===== src/rtl/moore_1_decoder_if.sv =====
// Observation-side bundle for moore_1_decoder: controller code stream in,
// decoded symbols and status out.
interface moore_1_decoder_if #(
  parameter int CNT_W = 8
) ();
  logic             InValid;
  logic [1:0]       OutCode;
  logic             ErrClear;
  logic             DecValid;
  logic [1:0]       DecData;
  logic [1:0]       DecState;
  logic             Locked;
  logic             Err;
  logic [CNT_W-1:0] ErrCount;
  logic [CNT_W-1:0] SymCount;

  modport master (
    output InValid, OutCode, ErrClear,
    input  DecValid, DecData, DecState, Locked, Err, ErrCount, SymCount
  );

  modport slave (
    input  InValid, OutCode, ErrClear,
    output DecValid, DecData, DecState, Locked, Err, ErrCount, SymCount
  );
endinterface


===== src/rtl/moore_1_decoder.sv =====
// Decodes the 4-state Moore controller's output code stream back into its
// state and the input symbol that drove each transition; flags illegal moves.
//
// state        | meaning
// ST_UNLOCKED  | no reference state yet; next valid sample only locks
// ST_TRACK     | reference held; each valid sample is decoded against it
module moore_1_decoder #(
  parameter int CNT_W = 8
) (
  input logic               Clk,
  input logic               Reset,
  moore_1_decoder_if.slave  bus
);
  localparam logic [0:0] ST_UNLOCKED = 1'b0;
  localparam logic [0:0] ST_TRACK    = 1'b1;

  localparam logic [1:0] S_A = 2'b00;
  localparam logic [1:0] S_B = 2'b01;
  localparam logic [1:0] S_C = 2'b10;
  localparam logic [1:0] S_D = 2'b11;

  logic [0:0]       fsm_q;
  logic             dec_valid_q;
  logic [1:0]       dec_data_q;
  logic [1:0]       dec_state_q;
  logic             err_q;
  logic [CNT_W-1:0] err_cnt_q;
  logic [CNT_W-1:0] sym_cnt_q;

  logic [1:0]       next_st;
  logic             legal;
  logic [1:0]       tbl_data;

  always_comb begin
    next_st = S_D;
    case (bus.OutCode)
      2'b01:   next_st = S_A;
      2'b00:   next_st = S_B;
      2'b11:   next_st = S_C;
      default: next_st = S_D;
    endcase
  end

  // Reconstructed controller input for each legal (prev, next) pair
  always_comb begin
    legal    = 1'b0;
    tbl_data = 2'b00;
    case ({dec_state_q, next_st})
      {S_A, S_A}: begin legal = 1'b1; tbl_data = 2'b11; end
      {S_A, S_B}: begin legal = 1'b1; tbl_data = 2'b00; end
      {S_B, S_B}: begin legal = 1'b1; tbl_data = 2'b00; end
      {S_B, S_C}: begin legal = 1'b1; tbl_data = 2'b01; end
      {S_C, S_C}: begin legal = 1'b1; tbl_data = 2'b10; end
      {S_C, S_D}: begin legal = 1'b1; tbl_data = 2'b11; end
      {S_D, S_C}: begin legal = 1'b1; tbl_data = 2'b01; end
      {S_D, S_B}: begin legal = 1'b1; tbl_data = 2'b10; end
      default:    begin legal = 1'b0; tbl_data = 2'b00; end
    endcase
  end

  always_ff @(posedge Clk) begin
    if (Reset) begin
      fsm_q       <= ST_UNLOCKED;
      dec_valid_q <= 1'b0;
      dec_data_q  <= 2'b00;
      dec_state_q <= S_A;
      err_q       <= 1'b0;
      err_cnt_q   <= '0;
      sym_cnt_q   <= '0;
    end else begin
      dec_valid_q <= 1'b0;
      if (bus.ErrClear) begin
        err_q     <= 1'b0;
        err_cnt_q <= '0;
      end
      if (bus.InValid) begin
        // Every valid sample becomes the new reference, including after an error
        dec_state_q <= next_st;
        if (fsm_q == ST_UNLOCKED) begin
          fsm_q <= ST_TRACK;
        end else if (legal) begin
          dec_valid_q <= 1'b1;
          dec_data_q  <= tbl_data;
          sym_cnt_q   <= sym_cnt_q + CNT_W'(1);
        end else begin
          err_q <= 1'b1;
          if (bus.ErrClear)
            err_cnt_q <= CNT_W'(1);
          else if (err_cnt_q != '1)
            err_cnt_q <= err_cnt_q + CNT_W'(1);
        end
      end
    end
  end

  assign bus.DecValid = dec_valid_q;
  assign bus.DecData  = dec_data_q;
  assign bus.DecState = dec_state_q;
  assign bus.Locked   = (fsm_q == ST_TRACK);
  assign bus.Err      = err_q;
  assign bus.ErrCount = err_cnt_q;
  assign bus.SymCount = sym_cnt_q;
endmodule


===== src/flat_wrapper.sv =====
// flat-port wrapper written by rule: the top's interface ports become plain ports
module moore_1_decoder_flat 
#(
  parameter int CNT_W = 8
)
  (Clk, Reset, bus_InValid, bus_OutCode, bus_ErrClear, bus_DecValid, bus_DecData, bus_DecState, bus_Locked, bus_Err, bus_ErrCount, bus_SymCount);
  moore_1_decoder_if #(.CNT_W(CNT_W)) bus_i ();
  input logic Clk;
  input logic Reset;
  input wire logic [$bits(bus_i.InValid)-1:0] bus_InValid;
  input wire logic [$bits(bus_i.OutCode)-1:0] bus_OutCode;
  input wire logic [$bits(bus_i.ErrClear)-1:0] bus_ErrClear;
  output wire logic [$bits(bus_i.DecValid)-1:0] bus_DecValid;
  output wire logic [$bits(bus_i.DecData)-1:0] bus_DecData;
  output wire logic [$bits(bus_i.DecState)-1:0] bus_DecState;
  output wire logic [$bits(bus_i.Locked)-1:0] bus_Locked;
  output wire logic [$bits(bus_i.Err)-1:0] bus_Err;
  output wire logic [$bits(bus_i.ErrCount)-1:0] bus_ErrCount;
  output wire logic [$bits(bus_i.SymCount)-1:0] bus_SymCount;
  assign bus_i.InValid = bus_InValid;
  assign bus_i.OutCode = bus_OutCode;
  assign bus_i.ErrClear = bus_ErrClear;
  assign bus_DecValid = bus_i.DecValid;
  assign bus_DecData = bus_i.DecData;
  assign bus_DecState = bus_i.DecState;
  assign bus_Locked = bus_i.Locked;
  assign bus_Err = bus_i.Err;
  assign bus_ErrCount = bus_i.ErrCount;
  assign bus_SymCount = bus_i.SymCount;
  moore_1_decoder #(.CNT_W(CNT_W)) u_core (.Clk(Clk), .Reset(Reset), .bus(bus_i));
endmodule

===== config.mk =====
export PLATFORM = asap7
export DESIGN_NAME = moore_1_decoder_flat
export DESIGN_NICKNAME = d
export VERILOG_FILES = /design/src/rtl/moore_1_decoder_if.sv /design/src/rtl/moore_1_decoder.sv /design/src/flat_wrapper.sv
export SDC_FILE = /design/constraint.sdc
export NUM_CORES = 1
export LEC_CHECK = 0
export ABC_AREA = 1
export BUFFER_PORTS_ARGS = -buffer_cell BUFx3_ASAP7_75t_R
export CELL_PAD_IN_SITES_DETAIL_PLACEMENT = 0
export CELL_PAD_IN_SITES_GLOBAL_PLACEMENT = 2
export CORE_MARGIN = 1.2
export CORE_UTILIZATION = 34
export CORNER = WC
export CTS_CLUSTER_DIAMETER = 15
export DETAILED_ROUTE_END_ITERATION = 10
export GPL_TIMING_DRIVEN = 0
export MAX_ROUTING_LAYER = M5
export PLACE_DENSITY_LB_ADDON = 0.1
export SLEW_MARGIN = 20
export SYNTH_ARGS = -nofsm -noshare
export SYNTH_HDL_FRONTEND = slang
export SYNTH_SLANG_ARGS = --single-unit

===== constraint.sdc =====
# times in ps, capacitances in fF
create_clock -name Clk -period 442 [get_ports Clk]
set_clock_uncertainty 10 [all_clocks]
set_input_delay 44.2 -clock Clk [delete_from_list [all_inputs] [get_ports Clk]]
set_output_delay 44.2 -clock Clk [all_outputs]
set_load 3 [all_outputs]

; ---- Word-level counts from Yosys, hierarchy flattened
; Memories as Yosys holds them, arrays and structs flattened.
; Cells that the tools add are included.
[classes]
add_sub_neg = 2
eq_ne = 3
n_mux = 12
bitwise = 2
reduce_logical = 3
[ops]
columns = op, n
row1 = 8-bit two-way mux, 6
row2 = "8-bit by 1-bit adder with 8-bit output, second input constant", 2
row3 = "8-bit != test, second input constant", 1
row4 = 2-bit one-hot mux with 3 select lines, 1
row5 = 1-bit two-way mux, 5
row6 = 3-bit AND reduction, 1
row7 = 3-bit OR reduction, 1
row8 = "2-bit by 1-bit == test with 1-bit output, second input constant", 1
row9 = "2-bit == test, second input constant", 1
row10 = 2-bit zero test, 1
row11 = 1-bit NOT, 2
[word_totals]
regBits = 23
rom_bits = 48
inputBits = 6
output_inout_bits = 23
elab_cells = 30
n_memories = 1
[mem_list]
columns = name, words, word_bits, rd, rd_clocked_by_memory_dff, write_ports, line_no
row1 = (name not given), 16, 3, 1, 0, 0, moore_1_decoder.sv:48  ; case ({dec_state_q, next_st})

; ---- Depth between registers and ports, before layout
; Gate-level depths: netlist (run 1).
[depth]
depth_word = 6
mapped_depth = 8
ltp_nobuf = 8

; ---- Least setup slack after synthesis (run 1)
; Ideal clock, no wire load.
[synth_timing]
path_kind = reg2reg
startpoint = register u_core.dec_state_q[0] (netlist: u_core.bus.DecState[0])
endpoint = register u_core.sym_cnt_q[3] (netlist: u_core.bus.SymCount[3])
setup_ps = 29.6
arrival_time_ps = 333.2
required_time_ps = 402.4
slack_ps = 69.2
path_stages_with_launch = 9
path_buffers = 1
synth_period_minus_slack_ps = 372.8
cell_sequence = DFFHQNx1 -> INVx4 -> NOR2x1 -> OAI21x1 -> AOI21x1 -> BUFx6f -> AND3x4 -> NOR2x2 -> NOR2x2
[synth_via]
elab_chain_len = 2
[synth_rtl]
columns = item, line_no
row1 = from (decl), moore_1_decoder.sv:25  ; logic [1:0] dec_state_q;
row2 = from (signal assigned), moore_1_decoder.sv:78  ; dec_state_q <= next_st;
row3 = memory 16 x 3 bit, n/a
row4 = 3-bit AND reduction (no source line), n/a
row5 = to (signal assigned), moore_1_decoder.sv:84  ; sym_cnt_q <= sym_cnt_q + CNT_W'(1);
row6 = to (decl), moore_1_decoder.sv:28  ; logic [CNT_W-1:0] sym_cnt_q;
; No other way between the ends.
; A chain may end at the register's enable or synchronous reset.

; ---- Worst setup path in the final report (run 1)
[layout_timing]
startpoint = register u_core.dec_state_q[0] (netlist: u_core.bus.DecState[0])
endpoint = register u_core.sym_cnt_q[7] (netlist: u_core.bus.SymCount[7])
; The elaborated chain is that of the path after synthesis.

==> results of run 1 <==
[cell families (layout without fill, tap and decap cells)]
logic type / Yosys count / in the layout / synth area share
AOI/OAI and AO/OA: 35 / 35 / 0.208
buffers and inverters: 37 / 73 / 0.0996
DFF: 23 / 23 / 0.350
and+or+nand+nor: 64 / 64 / 0.342
[layout make-up]
class                      instances  area, µm²
fill                             336       30.2
multi-input combinational         99       10.6
sequential                        23       6.71
timing repair buffer              32       2.74
tap                               54       1.57
inverter                          33       1.55
clock buffer                       4      0.656
buffer                             4      0.365
[per-stage QoR]
step,power [W],cells,hold WS (ps),utilization
floorplan,0.0000636,159,30.7,-
finish,0.000106,249,13.1,0.444
CTS,0.000107,249,12.5,0.444
global placement,0.0000677,241,64.1,0.427
detailed placement,0.0000678,241,65.5,0.427
global route,0.000109,249,12.2,0.444
[flip-flops by register name (all words and copies together) (netlist names)]
signal	cells
u_core.bus.DecValid	1
u_core.bus.DecData	2
u_core.bus.ErrCount	8
u_core.bus.SymCount	8
u_core.bus.DecState	2
u_core.bus.Err	1
u_core.bus.Locked	1
[path summary, 6_finish.rpt]
path / from / to / slack, ps / depth (start not counted)
setup / recovery: u_core.bus.DecState[0] / u_core.bus.SymCount[7] / 36 / 7
hold / removal: bus_ErrClear / u_core.bus.ErrCount[6] / 13 / 5
setup reg to reg: u_core.bus.DecState[0] / u_core.bus.SymCount[7] / 36 / 7
hold reg to reg: u_core.bus.ErrCount[4] / u_core.bus.ErrCount[4] / 73 / 1
[what timing repair did]
action / 4_1_cts / 5_1_grt
setup endpoints to repair: 0 / 0
hold endpoints to repair: 4 / 0
hold buffers: 4 / 0
[Yosys cell counts (2+ instances only)]
master / count / area, µm²
INVx1_ASAP7_75t_R: 29 / 1.27
DFFHQNx1_ASAP7_75t_R: 23 / 6.71
NOR2x1_ASAP7_75t_R: 19 / 1.66
NAND2x1_ASAP7_75t_R: 16 / 1.40
OAI21x1_ASAP7_75t_R: 12 / 1.40
AND3x1_ASAP7_75t_R: 8 / 0.700
OA21x2_ASAP7_75t_R: 7 / 0.714
AND2x2_ASAP7_75t_R: 6 / 0.525
AOI21x1_ASAP7_75t_R: 6 / 0.700
AO21x1_ASAP7_75t_R: 5 / 0.437
NOR2x2_ASAP7_75t_R: 4 / 0.583
BUFx2_ASAP7_75t_R: 3 / 0.219
AND4x1_ASAP7_75t_R: 2 / 0.204
INVx2_ASAP7_75t_R: 2 / 0.117
NAND3x1_ASAP7_75t_R: 2 / 0.321
OA211x2_ASAP7_75t_R: 2 / 0.233
[power groups by stage]
stage / logic, W / clock network, W / registers, W
detailed placement: 0.0000153 / 0 / 0.0000525
global placement: 0.0000152 / 0 / 0.0000525
finish: 0.0000157 / 0.0000396 / 0.0000505
CTS: 0.0000159 / 0.0000402 / 0.0000505
global route: 0.0000166 / 0.0000418 / 0.0000506
floorplan: 0.0000111 / 0 / 0.0000524
[routing by layer]
layer  vias up  GRT usage  wire length (µm)
M7           -          -                 0
M3          51     0.0953               171
M5           0     0.0248                20
M1         572          -                 -
M4          18     0.0127                19
M6           0          -                 0
M2         711      0.104               156
[critical path, delay by kind of cell, from the launching register on]
kind	cells	cell delay [ps]
compound gates	3	112
buf+inv	1	42
flops	1	131
simple gates	3	89
==> Implementation_results.wiki, run 1 <==
{| class="wikitable"
! Metric !! Value
|-
| Half-perimeter wire length after detailed placement || 294 µm
|-
| Pre-Repair DR Iteration Count || 2
|-
| Netlist Area Pre-Place || 19.2 µm²
|-
| Cell with the most instances on the worst path || OAI21x1_ASAP7_75t_R
|-
| Transition at the pin with the smallest max-transition slack || 104 ps
|-
| Post-synthesis sequential area ratio || 0.350
|-
| Chip height || 9.91 µm
|-
| Iteration-0 DRC count of the detailed router || 21
|-
| Horizontal extent of the die || slightly below 10 µm
|-
| Setup violation total in the final timing report || 0
|-
| Post-synthesis sequential element count || 23
|-
| Kind of launch point of the worst setup path || register
|-
| Area growth from synthesis to layout || 25.9%
|-
| Timing-limited maximum frequency || 2460 MHz
|-
| # DRC || 0
|-
| Sink count of the clock tree || 23
|-
| Total leakage power || between 300 and 400 nW
|-
| Fraction of power spent switching nets || 0.246
|-
| Number of cells upsized or downsized after cts || 0
|-
| Pin count of the biggest net entering global routing || 15
|-
| Post-Syn Nets || 165
|-
| Global-route wire length before repair || 613 µm
|-
| Final critical-path setup slack || 35.6 ps
|-
| Final Hold Fails || 0
|-
| Crit-path slowest cell || DFFHQNx1_ASAP7_75t_R
|-
| Detail-routed net length per standard cell || 1.48 µm
|-
| Fraction of final layout cells sized beyond drive strength 1 || 0.349
|-
| Max_slew headroom || 0.674
|-
| Fin Setup TNS || 0 ps
|-
| Global Route Usage Sum || 0.0631
|-
| Arrival time at the worst endpoint || between 400 and 500 ps
|-
| Required time of the critical path || 488 ps
|-
| Clock power frac || 0.374
|-
| Final slew viol count || 0
|-
| Commonest cells after routing, fill and taps aside || INVx1_ASAP7_75t_R, BUFx3_ASAP7_75t_R, DFFHQNx1_ASAP7_75t_R
|-
| Final weighted congestion of routability-driven global placement || 0.601
|-
| Max clock buf depth || 2
|-
| Die area || 98.2 µm²
|-
| Clock tree root buffer cell || BUFx2_ASAP7_75t_R
|-
| Vias after detailed routing || 1,352
|-
| HP Class || primary input to register
|-
| Post-synthesis cell count || between 150 and 200
|-
| Clock-pin slew on the worst setup and hold paths || roughly 65 ps
|-
| Most frequent standard cell in the layout excluding fill and tap cells || INVx1_ASAP7_75t_R
|-
| Routed wire length || 368 µm
|-
| Most common flop cell mapped by yosys || DFFHQNx1_ASAP7_75t_R
|-
| Count of inserted antenna diode cells || 0
|-
| Number of levels in the clock H-tree || 1
|-
| Worst setup path class || register to register
|-
| Number of buffers inserted during clock tree synthesis || 3
|-
| Avg Inst Size Synth || 0.121 µm²
|-
| Switching power total || 0.0000260 W
|-
| Share of flip-flops with an asynchronous set or reset after synthesis || 0
|-
| Max-capacitance violation count || 0
|-
| Clock tree from TritonCTS || built
|-
| Crit path capture type || register
|-
| Worst slack at placement || 42.9 ps
|-
| Initial Util || 0.353
|-
| Combinational Power Share || 0.148
|-
| Worst IR drop on VDD || 0.00148 V
|-
| Pint || 0.0000794 W
|-
| Area of the core region || roughly 54 µm²
|-
| Shortest clock period the worst path allows after layout || 406 ps
|-
| Setup repair after global routing missed its margin || no
|-
| Pwr/cell area || ~4400 nW/µm²
|-
| Critical Path, Cell by Cell || NOR2x1 > OAI21x1 > AOI21x1 > BUFx6f > NAND3x2 > OAI21x1 > NOR2x2
|-
| Total I/O pin count || 29
|-
| Status || finished clean
|-
| Number of setup buffers added after CTS || 0
|-
| Post-route ant nets || 0
|-
| Final #Nets || 202
|-
| Port Buf Inserts || 28
|-
| Remaining Overflow, GRT || 0
|-
| Number of cell rows || 27
|-
| Area post-placement || ~23 µm²
|-
| Sequential share of power || 0.478
|-
| Maximum fanout along the worst path || 10
|-
| Count of yosys warnings during synthesis || 1
|-
| Count of different cell masters after synthesis || 29
|-
| Vias in the first global route || approximately 1,400
|-
| Clock latency at the later pin of the worst-skew pair || 76 ps
|-
| Final design instance area without fill || 24.1 µm²
|-
| Mean number of vias per cell || 5.43
|-
| Crit-path max cell delay || 131 ps
|-
| Fin crit share || 0.919
|}
No activity file was read; power rests on OpenSTA's default activity.
==> inputs of run 2 (changes only) <==
--- a/config.mk
+++ b/config.mk
@@ -10,13 +10,15 @@
 export CELL_PAD_IN_SITES_DETAIL_PLACEMENT = 0
 export CELL_PAD_IN_SITES_GLOBAL_PLACEMENT = 2
 export CORE_MARGIN = 1.2
-export CORE_UTILIZATION = 34
+export CORE_UTILIZATION = 36
 export CORNER = WC
-export CTS_CLUSTER_DIAMETER = 15
+export CTS_BUF_LIST = BUFx8_ASAP7_75t_R
+export CTS_CLUSTER_DIAMETER = 20
 export DETAILED_ROUTE_END_ITERATION = 10
 export GPL_TIMING_DRIVEN = 0
 export MAX_ROUTING_LAYER = M5
 export PLACE_DENSITY_LB_ADDON = 0.1
+export SETUP_SLACK_MARGIN = 20.0
 export SLEW_MARGIN = 20
 export SYNTH_ARGS = -nofsm -noshare
 export SYNTH_HDL_FRONTEND = slang
==> run 2 against run 1 <==
Against the previous run:
- sequential cell count unchanged
- first-iteration DRC count shrank 38%
- sequential share of layout area rose by 0.41 points
- via count down 3.6%
- non-clock buffer count shrank 3
- worst setup slack better by 16 ps
- utilization rose by 2.4 points
- worst hold slack worse by 5.3 ps
- register-to-register slack gained 16 ps
- maximum frequency up 4.1%
- wire length is 6.0% lower
- largest cell class unchanged
- largest power group unchanged
==> Implementation_results.wiki, run 2 (synthesized netlist as in run 1, its figures left out) <==
{| class="wikitable"
! Metric !! Value
|-
| Half-perimeter wire length after detailed placement || 288 µm (was 294 µm)
|-
| Worst IR drop on VDD || 0.00134 V (was 0.00148 V)
|-
| HP Class || primary input to register (unchanged)
|-
| Number of buffers inserted during clock tree synthesis || 3 (unchanged)
|-
| Area of the core region || 50.8 µm² (was 54.3 µm²)
|-
| Vias in the first global route || 1,389 (was 1,391)
|-
| Count of inserted antenna diode cells || 0 (unchanged)
|-
| Placed Instances || 239 (was 241)
|-
| Timing-limited maximum frequency || 2560 MHz (was 2460 MHz)
|-
| Transition at the pin with the smallest max-transition slack || 103 ps (was 104 ps)
|-
| # DRC || 0 (unchanged)
|-
| Area growth from synthesis to layout || 24.1% (was 25.9%)
|-
| Port Buf Inserts || 28 (unchanged)
|-
| Post-route ant nets || 0 (unchanged)
|-
| Total I/O pin count || 29 (unchanged)
|-
| Fin Setup TNS || 0 ps (unchanged)
|-
| Total Power || 0.000100 W (was 0.000106 W)
|-
| Total leakage power || 310 nW (was 315 nW)
|-
| Die area || 94.0 µm² (was 98.2 µm²)
|-
| Status || finished clean (unchanged)
|-
| Critical Path, Cell by Cell || NOR2x1 > OAI21x1 > AOI21x1 > BUFx6f > NAND3x2 > OAI21x1 > NOR2x2 (unchanged)
|-
| Max-capacitance violation count || 0 (unchanged)
|-
| Required time of the critical path || 477 ps (was 488 ps)
|-
| Most frequent standard cell in the layout excluding fill and tap cells || INVx1_ASAP7_75t_R (unchanged)
|-
| Kind of launch point of the worst setup path || register (unchanged)
|-
| Remaining Overflow, GRT || 0 (unchanged)
|-
| Global-route wire length before repair || 615 µm (was 613 µm)
|-
| Routed length on M4 || 10 µm (was 19 µm)
|-
| Combinational Power Share || 0.152 (was 0.148)
|-
| Number of standard cells in the layout, taps in and fillers out || 244 (was 249)
|-
| Final #Nets || 199 (was 202)
|-
| Final slew viol count || 0 (unchanged)
|-
| M3 routed wirelength || 169 µm (was 171 µm)
|-
| Vias after detailed routing || 1,303 (was 1,352)
|-
| Horizontal extent of the die || 9.70 µm (was 9.91 µm)
|-
| Fraction of power spent switching nets || 0.250 (was 0.246)
|-
| Commonest cells after routing, fill and taps aside || INVx1_ASAP7_75t_R, BUFx3_ASAP7_75t_R, DFFHQNx1_ASAP7_75t_R (unchanged)
|-
| Crit path capture type || register (unchanged)
|-
| Fraction of final layout cells sized beyond drive strength 1 || 0.339 (was 0.349)
|-
| Mean number of vias per cell || 5.34 (was 5.43)
|-
| Worst slack at placement || 47.8 ps (was 42.9 ps)
|-
| Worst Hold Slack || 7.80 ps (was 13.1 ps)
|-
| Cell with the most instances on the worst path || OAI21x1_ASAP7_75t_R (unchanged)
|-
| Crit-path max cell delay || 118 ps (was 131 ps)
|-
| Switching power total || 0.0000250 W (was 0.0000260 W)
|-
| Setup violation total in the final timing report || 0 (unchanged)
|-
| Pint || 0.0000748 W (was 0.0000794 W)
|-
| Setup repair after global routing missed its margin || no (unchanged)
|-
| Clock tree from TritonCTS || built (unchanged)
|-
| Pwr/cell area || 4210 nW/µm² (was 4380 nW/µm²)
|-
| Final Hold Fails || 0 (unchanged)
|-
| Final weighted congestion of routability-driven global placement || 0.600 (was 0.601)
|-
| Clock power frac || 0.340 (was 0.374)
|-
| Number of cell rows || 26 (was 27)
|-
| Iteration-0 DRC count of the detailed router || 13 (was 21)
|-
| Fin crit share || 0.883 (was 0.919)
|-
| Worst setup path class || register to register (unchanged)
|-
| Max_slew headroom || 0.679 (was 0.674)
|-
| DRT M2 WL || 149 µm (was 156 µm)
|-
| Arrival time at the worst endpoint || 426 ps (was 453 ps)
|-
| Final critical-path setup slack || 51.6 ps (was 35.6 ps)
|-
| Crit-path slowest cell || DFFHQNx1_ASAP7_75t_R (unchanged)
|-
| Clock-pin slew on the worst setup and hold paths || 25 ps (was 65 ps)
|-
| Max clock buf depth || 2 (unchanged)
|-
| Pin count of the biggest net entering global routing || 14 (was 15)
|-
| Detail-routed net length per standard cell || 1.42 µm (was 1.48 µm)
|-
| Initial Util || 0.377 (was 0.353)
|-
| Sink count of the clock tree || 23 (unchanged)
|-
| Number of levels in the clock H-tree || 1 (unchanged)
|-
| Sequential share of power || 0.508 (was 0.478)
|-
| Shortest clock period the worst path allows after layout || 390 ps (was 406 ps)
|-
| Chip height || 9.70 µm (was 9.91 µm)
|-
| Routed wire length || 346 µm (was 368 µm)
|-
| Pre-Repair DR Iteration Count || 4 (was 2)
|-
| Clock tree root buffer cell || BUFx8_ASAP7_75t_R (was BUFx2_ASAP7_75t_R)
|-
| Clock latency at the later pin of the worst-skew pair || 64 ps (was 76 ps)
|-
| Global Route Usage Sum || 0.0637 (was 0.0631)
|-
| Maximum fanout along the worst path || 10 (unchanged)
|}
[run 2: cell types whose count changed in the layout (fill, tap and decap cells not counted), sizes merged]
cell,before,now
BUF,40,36
INV,33,34
[run 2: layer usage]
| metal | share of wire | up-vias | track usage |
|---|---|---|---|
| M5 | 0.046 | 0 | 0.0222 |
| M3 | 0.49 | 43 | 0.0968 |
| M1 | - | 566 | - |
| M6 | 0 | 0 | - |
| M2 | 0.43 | 674 | 0.108 |
| M7 | 0 | - | - |
| M4 | 0.029 | 20 | 0.0113 |
[run 2: through the flow]
stage	utilization	instance area (µm²)
after detailed placement	0.456	23.1
final	0.468	23.8
after global placement	0.456	23.1
after global routing	0.468	23.8
after CTS	0.468	23.8
after floorplan	-	19.2
[run 2: final timing paths]
check	from	end	slack (ps)	cells after the start
hold / removal	bus_ErrClear	u_core.bus.ErrCount[6]	8	4
setup reg to reg	u_core.bus.DecState[0]	u_core.bus.SymCount[7]	52	7
setup / recovery	u_core.bus.DecState[0]	u_core.bus.SymCount[7]	52	7
hold reg to reg	u_core.bus.ErrCount[4]	u_core.bus.ErrCount[4]	76	1
[run 2: what timing repair did]
action                                 in CTS  in global routing
resized for setup                           0                  0
endpoints found under the hold margin       2                  0
hold buffers                                1                  0
setup endpoints to repair                   0                  0
setup buffers                               0                  0
[run 2: final cells by class]
cell class                      instances  area, µm²
Sequential cell                        23       6.71
Multi-Input combinational cell         99       10.6
Clock buffer                            3      0.525
Fill cell                             282       27.0
Tap cell                               52       1.52
Inverter                               33       1.55
Buffer                                  4      0.365
Timing Repair Buffer                   29       2.52
Clock inverter                          1     0.0583
[run 2: power by group through the flow]
stage          clock (W)  combinational, W  sequential, W
3_5_place_dp           0         0.0000153      0.0000525
4_1_cts        0.0000349         0.0000154      0.0000508
5_1_grt        0.0000365         0.0000162      0.0000509
2_1_floorplan          0         0.0000111      0.0000524
6_report       0.0000341         0.0000152      0.0000509
3_3_place_gp           0         0.0000152      0.0000525
[run 2: worst max-delay path: cells and delay by family (launching register included)]
kind	cells	cell delay [ps]
flops	1	118
compound gates	3	111
simple gates	3	87
buf+inv	1	43
